<file path="src/rtl/snn_delay_pkg.sv">
// Shared helpers for the delayed-synapse LIF network: weight bit layout,
// ternary weight decode and accumulator sizing.
package snn_delay_pkg;

  localparam int W_NZ   = 1;
  localparam int W_SIGN = 0;

  function automatic int clog2(input int x);
    int r;
    r = 0;
    while ((1 << r) < x) r++;
    return r;
  endfunction

  // Room for a full-scale potential plus M unit contributions of either sign.
  function automatic int sum_w(input int vw, input int m);
    return vw + clog2(m) + 2;
  endfunction

  function automatic logic signed [1:0] w2int(input logic [1:0] w);
    if (!w[W_NZ]) return 2'sd0;
    return w[W_SIGN] ? -2'sd1 : 2'sd1;
  endfunction

endpackage

</file>
<file path="src/rtl/snn_delay_layer.sv">
// One LIF layer: per-input spike history shared by all N neurons, ternary
// delayed synapses. SNN_SPIKE_COUNT_EN adds saturating per-neuron spike counters.
module snn_delay_layer
  import snn_delay_pkg::*;
#(
  parameter int M  = 8,
  parameter int N  = 8,
  parameter int VW = 6,
  parameter int DW = 3
) (
  input  logic              clk,
  input  logic              reset,
  input  logic              act,
  input  logic [M-1:0]      in_spikes,
  input  logic [N*M*2-1:0]  weights,
  input  logic [N*M*DW-1:0] delays,
  input  logic [VW-1:0]     threshold,
  input  logic [VW-1:0]     decay,
  input  logic [VW-1:0]     refractory_period,
  output logic [N*VW-1:0]   potential,
  output logic [N-1:0]      spikes
`ifdef SNN_SPIKE_COUNT_EN
  ,
  output logic [N*8-1:0]    spike_count
`endif
);

  localparam int DMAX = 2**DW - 1;
  localparam int SW   = sum_w(VW, M);
  localparam logic signed [SW-1:0] VMAX = SW'((2**VW) - 1);

  logic [M-1:0][DMAX-1:0] hist;
  logic [M-1:0][DMAX:0]   taps;

  always_ff @(posedge clk) begin
    if (reset) begin
      hist <= '0;
    end else if (act) begin
      for (int m = 0; m < M; m++) begin
        hist[m][0] <= in_spikes[m];
        for (int d = 1; d < DMAX; d++) hist[m][d] <= hist[m][d-1];
      end
    end
  end

  // Tap 0 is the spike presented on this step; stored history supplies taps 1..DMAX.
  always_comb begin
    taps = '0;
    for (int m = 0; m < M; m++) taps[m] = {hist[m], in_spikes[m]};
  end

  for (genvar n = 0; n < N; n++) begin : g_neu
    logic signed [SW-1:0] syn, leak, u;
    logic signed [1:0]    wi;
    logic [DW-1:0]        dly;
    logic [VW-1:0]        v, rc;
    logic                 spk, fire;

    always_comb begin
      syn = '0;
      wi  = '0;
      dly = '0;
      for (int m = 0; m < M; m++) begin
        wi  = w2int(weights[(n*M+m)*2 +: 2]);
        dly = delays[(n*M+m)*DW +: DW];
        if (taps[m][dly]) syn = syn + {{(SW-2){wi[1]}}, wi};
      end
      leak = SW'(v) - SW'(decay);
      if (leak < 0) leak = '0;
      u = leak + syn;
      if (u < 0) u = '0;
      else if (u > VMAX) u = VMAX;
    end

    assign fire = (u >= SW'(threshold));

    always_ff @(posedge clk) begin
      if (reset) begin
        v   <= '0;
        rc  <= '0;
        spk <= 1'b0;
      end else if (act) begin
        if (rc != '0) begin
          rc  <= rc - VW'(1);
          v   <= '0;
          spk <= 1'b0;
        end else if (fire) begin
          spk <= 1'b1;
          v   <= '0;
          rc  <= refractory_period;
        end else begin
          spk <= 1'b0;
          v   <= u[VW-1:0];
        end
      end
    end

    assign potential[n*VW +: VW] = v;
    assign spikes[n]             = spk;

`ifdef SNN_SPIKE_COUNT_EN
    logic [7:0] cnt;
    always_ff @(posedge clk) begin
      if (reset) cnt <= '0;
      else if (act && rc == '0 && fire && cnt != 8'hFF) cnt <= cnt + 8'd1;
    end
    assign spike_count[n*8 +: 8] = cnt;
`endif
  end

endmodule

</file>
<file path="src/rtl/snn_delay_net_param.sv">
// Two-layer delayed-synapse LIF network top: slices packed config buses and
// chains two layers. SNN_SPIKE_COUNT_EN exposes per-neuron spike counters.
module snn_delay_net_param
  import snn_delay_pkg::*;
#(
  parameter int M1 = 8,
  parameter int N1 = 8,
  parameter int N2 = 2,
  parameter int VW = 6,
  parameter int DW = 3
) (
  input  logic                        clk,
  input  logic                        reset,
  input  logic                        enable,
  input  logic                        step,
  input  logic [M1-1:0]               input_spikes,
  input  logic [(N1*M1+N2*N1)*2-1:0]  weights,
  input  logic [(N1*M1+N2*N1)*DW-1:0] delays,
  input  logic [VW-1:0]               threshold,
  input  logic [VW-1:0]               decay,
  input  logic [VW-1:0]               refractory_period,
  output logic [(N1+N2)*VW-1:0]       membrane_potential_out,
  output logic [N1-1:0]               output_spikes_layer1,
  output logic [N2-1:0]               output_spikes
`ifdef SNN_SPIKE_COUNT_EN
  ,
  output logic [(N1+N2)*8-1:0]        spike_count
`endif
);

  localparam int NW1 = N1 * M1;
  localparam int NW2 = N2 * N1;

  logic act;
  assign act = enable & step;

  snn_delay_layer #(.M(M1), .N(N1), .VW(VW), .DW(DW)) u_l1 (
    .clk               (clk),
    .reset             (reset),
    .act               (act),
    .in_spikes         (input_spikes),
    .weights           (weights[NW1*2-1:0]),
    .delays            (delays[NW1*DW-1:0]),
    .threshold         (threshold),
    .decay             (decay),
    .refractory_period (refractory_period),
    .potential         (membrane_potential_out[N1*VW-1:0]),
    .spikes            (output_spikes_layer1)
`ifdef SNN_SPIKE_COUNT_EN
    ,
    .spike_count       (spike_count[N1*8-1:0])
`endif
  );

  // Layer 2 sees layer-1's registered spikes, hence one extra step of latency.
  snn_delay_layer #(.M(N1), .N(N2), .VW(VW), .DW(DW)) u_l2 (
    .clk               (clk),
    .reset             (reset),
    .act               (act),
    .in_spikes         (output_spikes_layer1),
    .weights           (weights[(NW1+NW2)*2-1:NW1*2]),
    .delays            (delays[(NW1+NW2)*DW-1:NW1*DW]),
    .threshold         (threshold),
    .decay             (decay),
    .refractory_period (refractory_period),
    .potential         (membrane_potential_out[(N1+N2)*VW-1:N1*VW]),
    .spikes            (output_spikes)
`ifdef SNN_SPIKE_COUNT_EN
    ,
    .spike_count       (spike_count[(N1+N2)*8-1:N1*8])
`endif
  );

endmodule

</file>
<file path="config.mk">
export PLATFORM = asap7
export DESIGN_NAME = snn_delay_net_param
export DESIGN_NICKNAME = d
export VERILOG_FILES = /design/src/rtl/snn_delay_pkg.sv /design/src/rtl/snn_delay_layer.sv /design/src/rtl/snn_delay_net_param.sv
export SDC_FILE = /design/constraint.sdc
export NUM_CORES = 2
export LEC_CHECK = 0
export ABC_AREA = 1
export BUFFER_PORTS_ARGS = -buffer_cell BUFx4_ASAP7_75t_R
export CORE_ASPECT_RATIO = 1.4
export CORE_MARGIN = 3
export CORE_UTILIZATION = 25
export CORNER = BC
export CTS_CLUSTER_SIZE = 14
export DETAILED_ROUTE_END_ITERATION = 16
export GPL_TIMING_DRIVEN = 0
export PLACE_DENSITY = 0.49
export SLEW_MARGIN = 15
export SYNTH_ARGS = -nofsm -noshare
export SYNTH_HDL_FRONTEND = slang
export SYNTH_SLANG_ARGS = --single-unit
</file>
<file path="constraint.sdc">
# times in ps, capacitances in fF
create_clock -name clk -period 3480 [get_ports clk]
set_input_delay 696 -clock clk [delete_from_list [all_inputs] [get_ports clk]]
set_output_delay 696 -clock clk [all_outputs]
set_load 0.5 [all_outputs]
</file>
Word-level counts from Yosys, hierarchy flattened

Cells that the tools add are included.

Multiplexer cells: 490
$add $sub $neg: 100
Shift-type cells: 0
Reduce and logical (&&, ||, !) cells: 30
Bitwise logic cells: 1
$mul: 0
Magnitude comparators: 120
Equality and inequality tests: 0
Divide/modulo/power cells: 0

Operator list:

| cell                  | count |
|---|---|
| $mux W11              | 110 |
| $add A11 B11 Y11      | 80 |
| $lt A3 B4 Y1 const B  | 80 |
| $mux W2               | 160 |
| $bmux W1 S3           | 80 |
| $mux W6               | 40 |
| $ge A11 B6 Y1         | 10 |
| $gt A11 B7 Y1 const B | 10 |
| $lt A11 B1 Y1 const B | 10 |
| $mux W1               | 100 |
| $lt A7 B1 Y1 const B  | 10 |
| $sub A6 B6 Y7         | 10 |
| $reduce_bool A6 Y1    | 10 |
| $sub A6 B1 Y6 const B | 10 |
| $reduce_and A2 Y1     | 10 |
| $reduce_bool A2 Y1    | 10 |
| $and A1 B1 Y1         | 1 |

Memories: 0
Bits in latches: 0
Bits in writable memories: 0
Logic and storage cells: 787
Register bits: 242
Bits in read-only memories: 0

Logic depth before layout (Yosys ltp)

Word-level depth: 24
Depth in mapped cells: 55

Hierarchy

Synthesis repeated with hierarchy kept, for this count alone.

Cell total of the unflattened synthesis: 4,833
Area total of the unflattened synthesis: 499.205 µm²

Modules (own cells, without submodules):

| module                 | times used | seq. area each (µm²) | area an instance (µm²) | cells each |
|---|---|---|---|---|
| snn_delay_layer (u_l1) | 1          | 46.656               | 373.408                | 3,671 |
| snn_delay_layer (u_l2) | 1          | 23.911               | 125.650                | 1,161 |
| snn_delay_net_param    | 1          | 0.000                | 0.146                  | 1 |

Worst setup path after synthesis

No wires, ideal clock.

Kind: input to register
Start point: input delays[72]
End point: register u_l1.g_neu[3].rc[0]
Buffers on the path: 2
Arrival: 1,632.2 ps
Path slack: 1,832.4 ps
Required time: 3,464.6 ps
Stages on the path: 52
Cell sequence: BUFx6f > AND2x2 > AOI211x1 > OAI21x1 > NOR2x2 > NAND2x1 > INVx1 > FAx1 > NAND2x2 > OAI21x1 > INVx1 > FAx1 > AND2x2 > AOI21x1 > NAND2x1 > AND3x1 > NOR2x1 > AO32x1 > [... 16 more ...] > NOR2x1 > AO21x1 > FAx1 > INVx1 > FAx1 > INVx1 > FAx1 > INVx1 > AND2x2 > INVx1 > OAI21x1 > NAND3x1 > NAND2x1 > AOI21x1 > OAI21x1 > OAI21x1 > OAI21x1 > NOR2x1

Word-level cells in the longest chain between the ends: 24
Elaborated cells between the ends (all ways): 25
Those cells by class: add/sub (8); order compare (3); mux (12); reduce/logical (2)

Ends and longest elaborated chain:

| element                         | RTL line                  | source |
|---|---|---|
| start, declared                 | snn_delay_net_param.sv:18 | `input logic [(N1*M1+N2*N1)*DW-1:0] delays,` |
| $bmux W1 S3 *                   | snn_delay_layer.sv:66     | `if (taps[m][dly]) syn = syn + {{(SW-2){wi[1]}}, wi};` |
| $mux W1 (implied by the code) * | snn_delay_layer.sv:66     |  |
| $mux W11 *                      | snn_delay_layer.sv:66     |  |
| $add A11 B11 Y11                | snn_delay_layer.sv:66     |  |
| $mux W11 *                      | snn_delay_layer.sv:66     |  |
| $add A11 B11 Y11                | snn_delay_layer.sv:66     |  |
| $mux W11 *                      | snn_delay_layer.sv:66     |  |
| $add A11 B11 Y11                | snn_delay_layer.sv:66     |  |
| [... 8 more ...]                | --                        |  |
| $mux W11 *                      | snn_delay_layer.sv:66     |  |
| $add A11 B11 Y11 *              | snn_delay_layer.sv:70     | `u = leak + syn;` |
| $gt A11 B7 Y1                   | snn_delay_layer.sv:72     | `else if (u > VMAX) u = VMAX;` |
| $mux W11                        | snn_delay_layer.sv:72     |  |
| $mux W11 *                      | snn_delay_layer.sv:71     | `if (u < 0) u = '0;` |
| $ge A11 B6 Y1 *                 | snn_delay_layer.sv:75     | `assign fire = (u >= SW'(threshold));` |
| $reduce_bool A2 Y1 (no line) *  | --                        |  |
| $reduce_and A2 Y1 (no line) *   | --                        |  |
| end signal, assigned            | snn_delay_layer.sv:84     | `rc <= rc - VW'(1);` |
| end signal, assigned            | snn_delay_layer.sv:90     | `rc <= refractory_period;` |
| end, declared                   | snn_delay_layer.sv:56     | `logic [VW-1:0] v, rc;` |

Every way passes the cells marked *; elsewhere a longest branch is shown, timed or not. The select of a mux whose other input is x is not followed.
A chain may end at the register's enable or synchronous reset.

Worst setup path after layout

Start point: input delays[73]
End point: register u_l1.g_neu[3].rc[2]

Same word-level chain as after synthesis.

==> summary.md <==
| Metric | Value |
|---|---|
| GPL Wtd Cong | `0.585` |
| WP buf/inv | `13` |
| CTS Hold Bufs | `0` |
| Die area | `0.00254 mm2` |
| Largest net degree at the start of global routing | `15` |
| Sw frac | `0.457` |
| Relative slew slack | `0.319` |
| Sw power | `0.373 mW` |
| Comb pwr share | `0.674` |
| Num rows | `193` |
| Cell repeated most along the worst path | `INVx1` |
| RR Startpoint | `u_l1.hist[4]` |
| MaxCap Viol Count | `0` |
| Reg power frac | `0.172` |
| Detailed Routing Iterations Pass 1 | `4` |
| Mapped Cells | `4750` |
| Mapped Area | `492 um2` |
| Internal | `0.443 mW` |
| Worst slew pin tran | `218 ps` |
| Clock Power Share | `0.154` |
| Peak supply drop | `0.543 mV` |
| DP Cell Count | `5712` |
| Post CTS Setup Buffer Count | `0` |
| Setup TNS | `0 ps` |
| First-pass GRT wire length | `24700 um` |
| Max Root-Sink Buffers | `3` |
| Top_reg_cell synth | `DFFHQNx1` |
| Die extent in y | `58.5 um` |
| Clock sinks | `242` |
| Total grt overflow | `0` |
| Post-route cell area | `564 um2` |
| Outcome | `complete, no violations` |
| Root buffer cell | `BUFx16f` |
| Post-Syn Area per Cell | `0.103 um2` |
| Antenna Nets Post-Route | `0` |
| Overall power | `0.816 mW` |
| Critical path arrival | `1714 ps` |
| Post-synth ARST share | `0` |
| Non-Filler Instances | `5736` |
| Final Hold Viols | `0` |
| Power Dens Cells | `1450 mW/mm2` |
| Synth-to-Final Area Change | `14.7%` |
| Chip width | `43.5 um` |
| Syn Nets | `5373` |
| YS warnings | `1` |
| Unrepaired setup endpoints after global routing | `no` |
| Worst path depth | `53` |
| Final min period | `1666 ps` |
| Crit. End Element | `flip-flop` |
| Leading area contributor after synthesis | `AO21x1` |
| # H-tree levels | `1` |
| Resized Gates After CTS | `0` |
| Initial Util | `0.252` |
| Peak per-stage delay on the critical path | `47 ps` |
| Share of the synthesized area in the top cell type | `0.170` |
| Core Area | `0.00195 mm2` |
| Fmax | `0.600 GHz` |
| Worst-skew pair later-pin latency | `68 ps` |
| Skew final | `8.51 ps` |
| DR vias/cell | `7.08` |
| Slew Viols, Final | `0` |
| CTS tree | `done` |
| Critical R2R Capture | `u_l1.g_neu[3].rc[2]` |
| Tcrit/Tclk final | `0.479` |
| Placed standard-cell area | `555 um2` |
| Pre-CTS setup slack | `1749 ps` |
| IO Pins | `500` |
| Delay-heaviest family, CP | `adder cells` |
| Iter 0 DRT Violations | `507` |
| Startpoint Class | `input pin` |
| Critical Path RT | `3528 ps` |
| Synth unique cells | `48` |
| FF+latch count, synth | `242` |
| Leak | `358 nW` |
| Crit path capture | `u_l1.g_neu[3].rc[2]` |
| CTS Buf Count | `21` |
| Final Util | `0.289` |
| Crit Path Category | `in2reg` |
| I/O Buffers | `479` |
| Share of cells above drive strength 1 | `0.254` |
| Post-Route WL | `17800 um` |
| Post-DP HPWL | `15400 um` |
| Cells on worst reg2reg path | `52` |
| Synth top area cells | `AO21x1, DFFHQNx1, AOI21x1` |
| DR vias | `40600` |
| Worst setup margin | `1814 ps` |
| Final net count | `5875` |
| Crit-path max FO | `7` |
| Seq/Total Area, Yosys | `0.144` |
| R2r setup slk | `2404 ps` |
| Final hold slack | `39.3 ps` |
| Worst path slowest cell | `FAx1` |
| Residual DRC | `0` |
| N_diodes | `0` |
| Vias in the first global route | `38300` |
| Crit path from | `delays[73]` |
| Final setup viols | `0` |
| WL/cell | `3.10 um` |
| Total GRT Usage | `0.0813` |
| Clock Pin Slew Worst Setup and Hold Paths | `10 ps` |
| Fill count | `9688` |
| Tightest Hold Check Type | `reg2reg` |
-- Yosys cell counts, drive strengths merged, types with 83 or more instances --
cell type / count
OA21: 105
OAI21: 248
AOI21: 426
INV: 894
AND2: 266
NAND2: 389
NOR2: 433
XOR2: 110
FA: 193
BUF: 168
DFFHQN: 242
AO21: 955
AND3: 83
-- worst register-to-register path, delay by kind of cell, from the launching register on --
| kind | cells | stage delay, ps |
|---|---|---|
| AOI/OAI and AO/OA | 13 | 226 |
| adders and majority gates | 10 | 312 |
| buffers and inverters | 12 | 174 |
| and+or+nand+nor | 17 | 307 |
| DFF | 1 | 40 |
-- power groups by stage --
stage	clock, mW	combinational, mW	sequential (mW)
floorplan	0	0.471	0.141
global placement	0	0.549	0.143
detailed placement	0	0.553	0.143
CTS	0.128	0.554	0.140
global route	0.131	0.576	0.141
finish	0.126	0.550	0.140
-- kinds of logic after synthesis --
| family | after synthesis | synth area share |
|---|---|---|
| AOI/OAI and AO/OA | 1779 | 0.367 |
| and+or+nand+nor | 1319 | 0.250 |
| adders and majority gates | 213 | 0.0855 |
| DFF | 242 | 0.144 |
| xor gates and xnor gates | 135 | 0.0441 |
| buffers and inverters | 1062 | 0.110 |
-- area by class of cell --
class / count / area, um2 / share of cell area
Inverter: 894 / 39.9 / 0.0708
Tap cell: 483 / 14.1 / 0.0250
Multi-Input combinational cell: 3446 / 367 / 0.651
Clock inverter: 1 / 0.0729 / 0.000129
Sequential cell: 242 / 70.6 / 0.125
Buffer: 168 / 14.0 / 0.0248
Clock buffer: 23 / 9.35 / 0.0166
Timing Repair Buffer: 479 / 48.9 / 0.0867
-- cells in the final DEF (no fill, tap or decap), types with 6 or more instances in the layout --
cell	Yosys	routed
AO21x1	954	954
INVx1	857	857
BUFx4	0	479
AOI21x1	426	426
NOR2x1	420	420
NAND2x1	367	367
AND2x2	261	261
OAI21x1	248	248
DFFHQNx1	242	242
FAx1	193	193
BUFx2	132	133
XOR2x2	109	109
OA21x2	105	105
AND3x1	80	80
NAND3x1	52	52
OR2x2	44	44
INVx2	26	26
OR3x1	26	26
XNOR2x2	23	23
NAND2x2	22	22
MAJx2	20	20
BUFx24	0	19
BUFx3	17	17
NOR3x1	14	14
NOR2x2	13	13
OR4x1	11	11
BUFx6f	9	9
OA22x2	9	9
AO31x2	9	9
AOI211x1	8	8
BUFx4f	7	7
INVx3	6	7
AO32x1	6	6
-- worst min-delay path by stage --
stage / slack [ps] / cells past startpoint / startpoint / end
detailed placement: 39 / 1 / u_l2.hist[55] / u_l2.hist[55]
global route: 41 / 1 / u_l2.hist[55] / u_l2.hist[55]
floorplan: 38 / 1 / u_l2.hist[27] / u_l2.hist[27]
global placement: 39 / 1 / u_l2.hist[48] / u_l2.hist[48]
finish: 39 / 1 / u_l2.hist[55] / u_l2.hist[55]
CTS: 40 / 1 / u_l2.hist[55] / u_l2.hist[55]
-- registers in the layout, summed over array words and instances, names as in the netlist --
register,cells
u_l1.hist,56
u_l1.g_neu.rc,48
u_l1.g_neu.spk,8
u_l2.g_neu.v,12
u_l2.hist,56
u_l1.g_neu.v,48
u_l2.g_neu.spk,2
u_l2.g_neu.rc,12
-- routing by layer --
metal	part of all wire	routed length, um	GRT usage	vias to the layer above
M7	0	0	0	-
M6	0	0	0	0
M5	0.084	1490	0.0400	4
M4	0.083	1470	0.0273	484
M3	0.51	9080	0.179	1681
M2	0.32	5740	0.147	22600
M1	-	-	-	15800
No activity file was read; power rests on OpenSTA's default activity.
